`src/rtl/cmp_serial_1_1.sv`:
```
// Bit-serial magnitude comparator: consumes one A/B bit pair per valid cycle and
// reports EQ/INEQ/GT/LT once WIDTH bits have been seen.
//
// Handshake: there is no backpressure. A bit pair is consumed on a rising edge
// only when the state is RUN, i_valid=1 and i_start=0. i_start is honoured in
// every state and always wins over i_valid.
module cmp_serial_1_1 #(
   parameter int WIDTH     = 8,
   parameter bit MSB_FIRST = 1'b1,
   parameter bit SIGNED    = 1'b0
) (
   input  logic                       i_clk,
   input  logic                       i_rst,
   input  logic                       i_start,
   input  logic                       i_valid,
   input  logic                       i_a,
   input  logic                       i_b,
   output logic                       o_busy,
   output logic                       o_done,
   output logic                       o_eq,
   output logic                       o_ineq,
   output logic                       o_gt,
   output logic                       o_lt,
   output logic [$clog2(WIDTH+1)-1:0] o_cnt,
   output logic [1:0]                 o_state
);

   localparam int CW = $clog2(WIDTH + 1);
   localparam logic [CW-1:0] LAST     = CW'(WIDTH - 1);
   localparam logic [CW-1:0] SIGN_IDX = MSB_FIRST ? '0 : LAST;

   typedef enum logic [1:0] {S_IDLE = 2'd0, S_RUN = 2'd1, S_FIN = 2'd2} state_t;
   typedef enum logic [1:0] {D_EQ = 2'd0, D_GT = 2'd1, D_LT = 2'd2} dec_t;

   state_t          r_state, w_state_nx;
   dec_t            r_dec, w_dec_nx, w_dec_bit;
   logic [CW-1:0]   r_cnt, w_cnt_nx;
   logic            r_busy, r_done, r_eq, r_ineq, r_gt, r_lt;
   logic            w_is_sign, w_take;

   // Sign bit flips which operand is "larger" when the bits differ.
   always_comb begin
      w_is_sign = SIGNED && (r_cnt == SIGN_IDX);
      w_take    = !MSB_FIRST || (r_dec == D_EQ);
      w_dec_bit = r_dec;
      if ((i_a != i_b) && w_take) begin
         w_dec_bit = (i_a ^ w_is_sign) ? D_GT : D_LT;
      end
   end

   always_comb begin
      w_state_nx = r_state;
      w_cnt_nx   = r_cnt;
      w_dec_nx   = r_dec;
      case (r_state)
         S_IDLE: begin
            if (i_start) begin
               w_state_nx = S_RUN;
               w_cnt_nx   = '0;
               w_dec_nx   = D_EQ;
            end
         end
         S_RUN: begin
            if (i_start) begin
               w_cnt_nx = '0;
               w_dec_nx = D_EQ;
            end else if (i_valid) begin
               w_cnt_nx = r_cnt + 1'b1;
               w_dec_nx = w_dec_bit;
               if (r_cnt == LAST) begin
                  w_state_nx = S_FIN;
               end
            end
         end
         S_FIN: begin
            if (i_start) begin
               w_state_nx = S_RUN;
               w_cnt_nx   = '0;
               w_dec_nx   = D_EQ;
            end else begin
               w_state_nx = S_IDLE;
            end
         end
         default: w_state_nx = S_IDLE;
      endcase
   end

   always_ff @(posedge i_clk) begin
      if (i_rst) begin
         r_state <= S_IDLE;
         r_cnt   <= '0;
         r_dec   <= D_EQ;
         r_busy  <= 1'b0;
         r_done  <= 1'b0;
         r_eq    <= 1'b0;
         r_ineq  <= 1'b0;
         r_gt    <= 1'b0;
         r_lt    <= 1'b0;
      end else begin
         r_state <= w_state_nx;
         r_cnt   <= w_cnt_nx;
         r_dec   <= w_dec_nx;
         r_busy  <= (w_state_nx == S_RUN);
         r_done  <= (w_state_nx == S_FIN);
         // Results load only on entry to FIN and hold otherwise.
         if (w_state_nx == S_FIN) begin
            r_eq   <= (w_dec_nx == D_EQ);
            r_ineq <= (w_dec_nx != D_EQ);
            r_gt   <= (w_dec_nx == D_GT);
            r_lt   <= (w_dec_nx == D_LT);
         end
      end
   end

   assign o_busy  = r_busy;
   assign o_done  = r_done;
   assign o_eq    = r_eq;
   assign o_ineq  = r_ineq;
   assign o_gt    = r_gt;
   assign o_lt    = r_lt;
   assign o_cnt   = r_cnt;
   assign o_state = r_state;

endmodule

```
`config.mk`:
```
export PLATFORM = asap7
export DESIGN_NAME = cmp_serial_1_1
export DESIGN_NICKNAME = d
export VERILOG_FILES = /design/src/rtl/cmp_serial_1_1.sv
export SDC_FILE = /design/constraint.sdc
export NUM_CORES = 1
export LEC_CHECK = 0
export BUFFER_PORTS_ARGS = -buffer_cell BUFx2_ASAP7_75t_R
export CAP_MARGIN = 20
export CELL_PAD_IN_SITES_DETAIL_PLACEMENT = 0
export CELL_PAD_IN_SITES_GLOBAL_PLACEMENT = 1
export CORE_MARGIN = 1.5
export CORE_UTILIZATION = 39
export CORNER = WC
export DETAILED_ROUTE_END_ITERATION = 12
export GPL_TIMING_DRIVEN = 0
export PLACE_DENSITY_LB_ADDON = 0.1
export SYNTH_ARGS = -nofsm -noshare
export SYNTH_HDL_FRONTEND = slang
export SYNTH_SLANG_ARGS = --single-unit
```
`constraint.sdc`:
```
# times in ps, capacitances in fF
create_clock -name i_clk -period 401 [get_ports i_clk]
set_input_delay 60.15 -clock i_clk [delete_from_list [all_inputs] [get_ports i_clk]]
set_output_delay 60.15 -clock i_clk [all_outputs]
set_load 0.5 [all_outputs]
```
; Word-level counts from Yosys, hierarchy flattened
; Cells that the tools add are included.
[totals]
reg_bits = 14
inputBits = 6
[classes]
n_addsub = 1
n_eq_ne = 10
mux = 16
reduce_logical = 8
[op_table]
columns = op, count
row1 = $mux W2, 9
row2 = $mux W4, 3
row3 = $pmux W4 S2, 1
row4 = $eq A2 B1 Y1 const B, 3
row5 = $eq A2 B2 Y1 const B, 3
row6 = $logic_not A2 Y1, 3
row7 = $pmux W2 S3, 1
row8 = $add A4 B1 Y4 const B, 1
row9 = $eq A4 B3 Y1 const B, 1
row10 = $pmux W2 S2, 1
row11 = $reduce_bool A2 Y1, 2
row12 = $ne A3 B3 Y1 const B, 1
row13 = $reduce_and A3 Y1, 1
row14 = $ne A2 B1 Y1 const B, 1
row15 = $reduce_or A2 Y1, 1
row16 = $logic_and A1 B1 Y1, 1
row17 = $mux W1, 1
row18 = $ne A1 B1 Y1, 1

; Depth between registers and ports, before layout
; Gate-level depths: netlist of run 1.
[depth]
depth_word = 7
mapped_depth = 6

; Worst setup path after synthesis of run 1
; OpenSTA, ideal clock, no wires.
[synth_path]
path_kind = reg-to-reg
from = register, netlist name o_done
to = register r_eq, in the netlist o_eq
setup_ps = 9.2
arrival_time_ps = 345.9
required_ps = 391.8
path_slack_ps = 45.9
stages_incl_launch_ff = 6
n_path_buf = 0
synth_period_minus_slack_ps = 355.1
path_cell_list = DFFHQNx1 -> INVx4 -> OR4x1 -> OR5x1 -> AND2x2 -> OA21x2
[synth_lines]
columns = item, line_no
row1 = "end signal, assigned", 107  ; r_eq <= (w_dec_nx == D_EQ);
row2 = "end, declared", 38  ; logic r_busy, r_done, r_eq, r_ineq, r_gt, r_lt;

==> metrics.md, run 1 <==
| Metric | Value |
|---|---|
| Vias in the first global route | 671 |
| Fill cells | 141 |
| Pre-CTS WS | 25.3 ps |
| Buffers from clock root to sink, at most | 2 |
| CTS tree | built |
| Clock Tree Root | BUFx2 |
| CP peak stage delay | 110 ps |
| GRT Resource Usage Total | 3.66% |
| Commonest non-fill, non-tap cells in the layout | 23 x BUFx2, 15 x INVx1, 12 x DFFHQNx1 |
| Critical Path, Cell by Cell | INVx4 -> OR4x1 -> OR5x1 -> AND2x2 -> OA21x2 |
| Final setup viols | 0 |
| Power Density | 4670 nW/um^2 |
| Global-route wire length before repair | 279 um |
| CP Depth | 5 |
| DP HPWL | 136 um |
| Critical Path AT | 443 ps |
| Startpoint types | flop |
| Syn_nets | 79 |
| Post-synthesis register bit count | 12 |
| Final hold violation count | 0 |
| Mapped Cells | 73 |
| Final wirelength | 166 um |
| Number of remaining DRC errors | 0 |
| IO buf count | 16 |
| # hold bufs at CTS | 0 |
| RSZ-0062 raised after global routing | false |
| CP delay by family, top | simple AND/OR/NAND/NOR gates |
| Total CTS buffers | 3 |
| Number of diodes | 0 |
| Worst path slowest cell | DFFHQNx1 |
| Via count | 668 |
| Worst R2R Setup Slack | 16 ps |
| Fmax | 2600 MHz |
| Peak supply drop | 1680 uV |
| Layout cell share with drive strength beyond 1 | 41.9% |
| Post-synthesis sequential area ratio | 39.2% |
| Most common cell after layout, fill and taps aside | BUFx2 |
| Worst-margin pin slew | 79.0 ps |
| WP buf/inv | 1 |
| Setup WS post-layout | 16.2 ps |
| Syn_area_per_cell | 0.122 um^2 |
| Min-Delay Path Class | in -> reg |
| Initial DRC Count | 26 |
| Post-CTS Repair Setup Buffers | 0 |
| Die Span Y | 7.78 um |
| Critical Path Sink | o_gt$_SDFFE_PP0P_ |
| Post-Layout Cell Count | 127 |
| Yosys warnings | 1 |
| GRT overflow | 0 |
| Average via count per standard cell | 5.26 |
| Post-synthesis cell area | 8.92 um^2 |
| Clk Latency, worst-skew pair | 60 ps |
| Status | completed |
| Area leader, netlist | DFFHQNx1 |
| Reg2Reg Depth | 5 |
| Crit path from | o_done$_SDFF_PP0_ |
| Clock skew | 4.32 ps |
| Chip Width | 7.78 um |
| Clk sinks | 12 |
| Post-synth top area share | 39.2% |
| Area Overhead vs Synth | 27.9% |
| R2r startpoint | o_done$_SDFF_PP0_ |
| CTS H-tree depth | 1 |
| TNS Setup | 0 ps |
| Final Max Tran Viols | 0 |
| IO Pins | 18 |
| Largest net degree at the start of global routing | 8 |
| Final ANT Viol Nets | 0 |
| Routed len/inst | 1.31 um |
| Leak Pwr | 0.144 uW |
| Worst-path clk slew | 37 ps |
| Cell total after placement | 123 |
| R2R Path End | o_gt$_SDFFE_PP0P_ |
| Final layout net count | 100 |
| Maxcap violations | 0 |
| Starting Density | 40.9% |
| DR pass1 iterations | 3 |
| Placer Congestion | 0.471 |
| CP Max Fanout | 6 |
| Row Count | 17 |
| Top cells by area, synth | DFFHQNx1 39%, INVx1 7.4%, AND2x2 5.9% |
| Tcrit/Tclk final | 96.0% |
| Crit path kind | reg -> reg |
| Post_cts resized | 0 |
| DIE AREA | 60.6 um^2 |
| Final min period | 385 ps |
| Max-Slew Margin vs Limit | 75.3% |
| Worst Path Required | 459 ps |
| Synth cell types | 23 |
| Core footprint | 21.8 um^2 |
| CP Capture Type | flop |
[through the flow]
stage | hold WS (ps) | cell area, um^2 | utilization (%) | total power, uW
final | 25.0 | 11.4 | 52.3 | 53.3
after global routing | 24.2 | 11.4 | 52.3 | 54.7
after CTS | 25.3 | 11.4 | 52.3 | 53.6
after detailed placement | 87.1 | 11.1 | 50.8 | 35.5
after global placement | 86.0 | 11.1 | 50.8 | 35.5
after floorplan | 82.8 | 8.92 | - | 33.7
[power by group]
group | internal (uW) | switching [uW] | total (uW)
registers | 28.2 | 0.503 | 28.7
logic | 2.67 | 2.88 | 5.66
clock network | 9.50 | 9.44 | 19.0
total | 40.4 | 12.8 | 53.3
[flip-flops by register name (all words and copies together) (netlist names)]
name / flops
o_cnt: 4
o_done: 1
o_eq: 1
o_gt: 1
o_ineq: 1
o_lt: 1
o_state: 1
r_dec: 2
[Yosys cell counts]
cell type / instances
INVx1: 15
DFFHQNx1: 12
AND2x2: 6
AND3x1: 5
BUFx2: 4
AND4x1: 3
AOI211x1: 3
OA21x2: 3
AO21x1: 2
AO22x1: 2
AOI21x1: 2
AOI22x1: 2
OA211x2: 2
OR3x1: 2
OR4x1: 2
AND4x2: 1
INVx2: 1
INVx4: 1
NAND2x1: 1
NOR2x1: 1
NOR3x1: 1
OR2x2: 1
OR5x1: 1
[cell type report]
type	count	area (um^2)	share of cell area [%]
repair buffers	16	1.17	10.2
multi-input cells	40	4.33	37.9
inverters	17	0.802	7.02
well taps	34	0.991	8.68
flip-flops and latches	12	3.50	30.7
plain buffers	4	0.292	2.55
clock buffers	4	0.335	2.94
[metal layers]
metal	up-vias	track usage (%)	wire length [um]
M6	0	0	0
M7	-	0	0
M3	22	6.54	72
M1	285	-	-
M5	0	1.91	10
M2	349	7.97	74
M4	12	1.60	8
[worst min-delay path by stage]
| stage | startpoint | endpoint | cells past startpoint |
|---|---|---|---|
| after floorplan | o_ineq$_SDFFE_PP0P_ | o_ineq$_SDFFE_PP0P_ | 1 |
| after global placement | o_ineq$_SDFFE_PP0P_ | o_ineq$_SDFFE_PP0P_ | 1 |
| after detailed placement | o_ineq$_SDFFE_PP0P_ | o_ineq$_SDFFE_PP0P_ | 1 |
| after CTS | i_rst | o_cnt[3]$_SDFFE_PP0P_ | 2 |
| after global routing | i_rst | o_cnt[3]$_SDFFE_PP0P_ | 2 |
| final | i_rst | o_cnt[3]$_SDFFE_PP0P_ | 2 |
[cells by family after synthesis]
| family | synth area share, % |
|---|---|
| DFF | 39.2 |
| and+or+nand+nor | 25.8 |
| buffers and inverters | 12.3 |
| AOI/OAI and AO/OA | 22.7 |
Note: power is estimated with default switching activity, not from simulation.
==> run 2: changes to the inputs <==
- BUFFER_PORTS_ARGS: -buffer_cell BUFx2_ASAP7_75t_R -> -buffer_cell BUFx3_ASAP7_75t_R
==> metrics.md, run 2 (synthesis gave the netlist of run 1 again) <==
| Metric | Value |
|---|---|
| Final setup viols | 0 (unchanged) |
| Global-route wire length before repair | 280 um (+0.36%) |
| Worst Path Required | 460 ps (about the same) |
| Total CTS buffers | 3 (unchanged) |
| Peak supply drop | 1780 uV (+6.0%) |
| CP Max Fanout | 6 (unchanged) |
| Clock skew | 4.00 ps (-0.321 ps) |
| Post-Layout Cell Count | 127 (unchanged) |
| Cell total after placement | 123 (unchanged) |
| Final Max Tran Viols | 0 (unchanged) |
| Startpoint types | flop |
| Core footprint | 21.8 um^2 (unchanged) |
| Row Count | 17 (unchanged) |
| P_int | 40.7 uW (+0.86%) |
| Final ANT Viol Nets | 0 (unchanged) |
| Initial DRC Count | 22 (-15%) |
| Comb pwr share | 11.2% (+0.6 points) |
| Final hold slack | 24.8 ps (-0.165 ps) |
| DR pass1 iterations | 2 (-1) |
| Maxcap violations | 0 (unchanged) |
| IO Pins | 18 (unchanged) |
| Clk sinks | 12 (unchanged) |
| Buffers from clock root to sink, at most | 2 (unchanged) |
| IO buf count | 16 (unchanged) |
| Via count | 661 (-1.0%) |
| Clock Power Share | 35.5% (about the same) |
| Crit path kind | reg -> reg |
| Clk Latency, worst-skew pair | 61 ps (about the same) |
| Tcrit/Tclk final | 95.6% (-0.39 points) |
| Final hold violation count | 0 (unchanged) |
| Worst-margin pin slew | 78.8 ps (-0.222 ps) |
| CTS tree | built |
| Final layout net count | 100 (unchanged) |
| Area Overhead vs Synth | 30.6% |
| Min-Delay Path Class | in -> reg |
| Most common cell after layout, fill and taps aside | BUFx3 |
| Number of diodes | 0 (unchanged) |
| GRT Resource Usage Total | 3.73% (+0.073 points) |
| Final wirelength | 168 um (+1.2%) |
| Pre-CTS WS | 24.3 ps (-0.937 ps) |
| Final min period | 383 ps (-1.56 ps) |
| Crit path from | o_done$_SDFF_PP0_ |
| Max reg flops | 4 (unchanged) |
| R2r startpoint | o_done$_SDFF_PP0_ |
| Clock Tree Root | BUFx2 |
| CTS H-tree depth | 1 (unchanged) |
| # hold bufs at CTS | 0 (unchanged) |
| Post_cts resized | 0 (unchanged) |
| Starting Density | 40.9% (unchanged) |
| RSZ-0062 raised after global routing | false |
| Worst hold start | i_rst |
| Number of remaining DRC errors | 0 (unchanged) |
| Worst-path clk slew | 37 ps (about the same) |
| Setup WS post-layout | 17.8 ps (+1.56 ps) |
| Fmax | 2610 MHz (+0.41%) |
| Layout cell share with drive strength beyond 1 | 41.9% (unchanged) |
| Placer Congestion | 0.470 (-0.21%) |
| Sequential share of power | 53.3% (-0.6 points) |
| Power Density | 4620 nW/um^2 (-1.0%) |
| Status | completed |
| Switching power | 13.0 uW (+1.4%) |
| Max-Slew Margin vs Limit | 75.4% (about the same) |
| Average via count per standard cell | 5.20 (-1.0%) |
| Final core area utilization | 53.4% (+1.1 points) |
| GRT overflow | 0 (unchanged) |
| DIE AREA | 60.6 um^2 (unchanged) |
| Critical Path AT | 442 ps (about the same) |
| DP HPWL | 136 um (+0.37%) |
| Sw Ratio | 24.1% (+0.098 points) |
| Vias in the first global route | 635 (-5.4%) |
| TNS Setup | 0 ps (unchanged) |
| Chip Width | 7.78 um (unchanged) |
| Leak Pwr | 0.158 uW (+9.7%) |
| Routed len/inst | 1.32 um (+1.2%) |
| Largest net degree at the start of global routing | 8 (unchanged) |
| Die Span Y | 7.78 um (unchanged) |
| CP Capture Type | flop |
| Post-CTS Repair Setup Buffers | 0 (unchanged) |
| Commonest non-fill, non-tap cells in the layout | 16 x BUFx3, 15 x INVx1, 12 x DFFHQNx1 |
==> run 2: cell types whose count changed in the layout (fill, tap and decap cells not counted) <==
cell	previous run	this run
BUFx3	0	16
BUFx2	23	7
==> run 2: per-stage QoR <==
| step | instance area (um^2) | power, uW |
|---|---|---|
| floorplan | 8.92 | 33.7 |
| global placement | 11.3 | 35.9 |
| detailed placement | 11.3 | 35.9 |
| CTS | 11.6 | 54.2 |
| global route | 11.6 | 55.1 |
| finish | 11.6 | 53.9 |
==> run 2: layout make-up <==
| class | count | area (um^2) |
|---|---|---|
| plain buffers | 4 | 0.292 |
| clock buffers | 4 | 0.335 |
| fillers | 123 | 10.2 |
| inverters | 17 | 0.802 |
| multi-input cells | 40 | 4.33 |
| flip-flops and latches | 12 | 3.50 |
| well taps | 34 | 0.991 |
| repair buffers | 16 | 1.40 |
==> run 2: power groups by stage <==
stage                     Sequential (uW)  Clock [uW]  Combinational [uW]
after floorplan                      29.8           0                3.97
after global placement               29.8           0                6.06
after detailed placement             29.8           0                6.07
after CTS                            28.7        19.4                6.08
after global routing                 28.7        20.0                6.40
final                                28.7        19.1                6.03
==> run 2: final timing paths <==
check,endpoint,slack (ps),depth (start not counted)
max,o_gt$_SDFFE_PP0P_,18,5
min,o_state[0]$_SDFF_PP0_,25,2
max reg2reg,o_gt$_SDFFE_PP0P_,18,5
min reg2reg,o_ineq$_SDFFE_PP0P_,87,1
==> run 2: metal layers <==
metal	vias to the layer above	GRT usage, %	wire length [um]
M5	0	2.12	11
M7	-	0	0
M4	16	1.67	9
M6	0	0	0
M3	25	6.38	70
M2	335	8.29	76
M1	285	-	-
==> run 2: critical path, stage by stage, from the launching register on <==
cell	delay (ps)
DFFHQNx1	109
INVx4	26
OR4x1	63
OR5x1	102
AND2x2	45
OA21x2	35
==> run 3: changes to the inputs <==
- CAP_MARGIN: 20 -> 15
- CORE_UTILIZATION: 39 -> 25
==> metrics.md, run 3 (synthesis gave the netlist of run 1 again) <==
| Metric | Value |
|---|---|
| Status | completed |
| Cell total after placement | 131 (+6.5%) |
| GR Util M4 | 1.51% (-0.16 points) |
| Multi-input logic area | 4.33 um^2 (unchanged) |
| Commonest non-fill, non-tap cells in the layout | 16 x BUFx3, 15 x INVx1, 12 x DFFHQNx1 |
| CP peak stage delay | 107 ps (-2 ps) |
| Post-CTS Repair Setup Buffers | 0 (unchanged) |
| Register area | 3.50 um^2 (unchanged) |
| Row Count | 21 (+4) |
| Worst Path Required | 457 ps (-3 ps) |
| Placer Congestion | 0.462 (-1.7%) |
| CP Capture Type | flop |
| IO Pins | 18 (unchanged) |
| Post-Layout Cell Count | 134 (+5.5%) |
| Max reg flops | 4 (unchanged) |
| Initial DRC Count | 19 (-14%) |
| Final setup viols | 0 (unchanged) |
| Layout cell share with drive strength beyond 1 | 41.3% (-0.63 points) |
| Maxcap violations | 0 (unchanged) |
| CP Max Fanout | 6 (unchanged) |
| CTS tree | built |
| Clk sinks | 12 (unchanged) |
| WP buf/inv | 1 (unchanged) |
| Area Overhead vs Synth | 31.9% |
| Final hold violation count | 0 (unchanged) |
| Number of diodes | 0 (unchanged) |
| Clock Tree Root | BUFx2 |
| Clock skew | 3.35 ps (-0.652 ps) |
| Tcrit/Tclk final | 95.3% (-0.23 points) |
| Via count | 667 (+0.91%) |
| Crit path kind | reg -> reg |
| Global-route wire length before repair | 283 um (+1.1%) |
| Final ANT Viol Nets | 0 (unchanged) |
| Buffers from clock root to sink, at most | 2 (unchanged) |
| WL M3 | 72 um (+2.9%) |
| Final Max Tran Viols | 0 (unchanged) |
| Min-Delay Path Class | in -> reg |
| GRT overflow | 0 (unchanged) |
| IO buf count | 16 (unchanged) |
| Vias in the first global route | 616 (-3.0%) |
| WL M4 | 11 um (+22%) |
| Final layout net count | 100 (unchanged) |
| DR pass1 iterations | 2 (unchanged) |
| Largest net degree at the start of global routing | 8 (unchanged) |
| Final wirelength | 169 um (+0.60%) |
| Worst path slowest cell | DFFHQNx1 |
| Most common cell after layout, fill and taps aside | BUFx3 |
| CP delay by family, top | simple AND/OR/NAND/NOR gates |
| Setup WS post-layout | 18.7 ps (+0.934 ps) |
| Worst-margin pin slew | 78.3 ps (-0.510 ps) |
| Startpoint types | flop |
| Starting Density | 26.5% (-14 points) |
| R2r startpoint | o_done$_SDFF_PP0_ |
| Total CTS buffers | 3 (unchanged) |
| TNS Setup | 0 ps (unchanged) |
| Fmax | 2620 MHz (+0.24%) |
| Max-Slew Margin vs Limit | 75.5% (+0.16 points) |
| CTS H-tree depth | 1 (unchanged) |
| Pre-CTS WS | 25.8 ps (+1.51 ps) |
| DIE AREA | 80.5 um^2 (+33%) |
| RSZ-0062 raised after global routing | false |
| # hold bufs at CTS | 0 (unchanged) |
| Leak Pwr | 0.156 uW (-1.2%) |
| Peak supply drop | 866 uV (-51%) |
| Power Density | 4190 nW/um^2 (-9.5%) |
| Worst hold start | i_rst |
| Average via count per standard cell | 4.98 (-4.4%) |
| M3 Resource Use GR | 4.74% (-1.6 points) |
| Routed len/inst | 1.26 um (-4.7%) |
| Final min period | 382 ps (-0.934 ps) |
| Critical Path AT | 439 ps (-4 ps) |
| DP HPWL | 139 um (+1.9%) |
| Worst-path clk slew | 33 ps (-4 ps) |
| Number of remaining DRC errors | 0 (unchanged) |
| M2 Wirelength | 75 um (-1.3%) |
| GRT Resource Usage Total | 2.88% (-0.85 points) |
| Core footprint | 33.7 um^2 (+54%) |
| M2 GRT Util | 6.47% (-1.8 points) |
| Post_cts resized | 0 (unchanged) |
| Fill cells | 163 (+33%) |
| Critical Path, Cell by Cell | INVx4 -> OR4x1 -> OR5x1 -> AND2x2 -> OA21x2 |
| Crit path from | o_done$_SDFF_PP0_ |
| Clk Latency, worst-skew pair | 58 ps (-3 ps) |
| GRT Max-Usage Layer | M2 |
| Die Span Y | 8.97 um (+15%) |
| Chip Width | 8.97 um (+15%) |
-- run 3: changes by cell type in the layout (fill, tap and decap cells not counted), sizes merged --
cell / previous run / this run
BUF: 24 / 23
-- run 3: power by group --
group	internal (uW)	total (uW)	switching, uW	leakage, uW
Combinational	3.02	6.02	2.87	0.123
Clock	6.00	14.5	8.46	0.00283
Sequential	28.2	28.8	0.499	0.0307
Total	37.3	49.3	11.8	0.156
-- run 3: layout make-up --
type	count	area share [%]
inverter	17	6.82
sequential	12	29.7
timing repair buffer	16	11.9
multi-input combinational	40	36.8
tap	42	10.4
clock buffer	3	1.86
buffer	4	2.48
-- run 3: routing by layer --
metal	share of wire (%)	up-vias
M1	-	284
M7	0	-
M6	0	0
M2	44	334
M3	43	35
M4	6.5	14
M5	5.9	0
-- run 3: final timing paths --
path	end	slack (ps)	cells after the start
worst max-delay path	o_lt$_SDFFE_PP0P_	19	5
worst min-delay path	o_cnt[3]$_SDFFE_PP0P_	29	2
worst max register to register	o_lt$_SDFFE_PP0P_	19	5
worst min register to register	o_ineq$_SDFFE_PP0P_	86	1
-- run 3: worst register-to-register path: cells and delay by family, from the launching register on --
| family | cells | stage delay (ps) |
|---|---|---|
| DFF | 1 | 107 |
| AOI/OAI and AO/OA | 1 | 35 |
| buffers and inverters | 1 | 26 |
| and+or+nand+nor | 3 | 213 |
-- run 3: stage by stage --
stage / area [um^2] / power (uW) / hold WS (ps) / utilization [%]
global route: 11.8 / 51.3 / 26.1 / 34.9
global placement: 11.5 / 36.0 / 86.1 / 34.3
detailed placement: 11.5 / 35.9 / 87.3 / 34.3
finish: 11.8 / 49.3 / 29.0 / 34.9
floorplan: 8.92 / 33.7 / 82.8 / -
CTS: 11.8 / 49.7 / 29.2 / 34.9
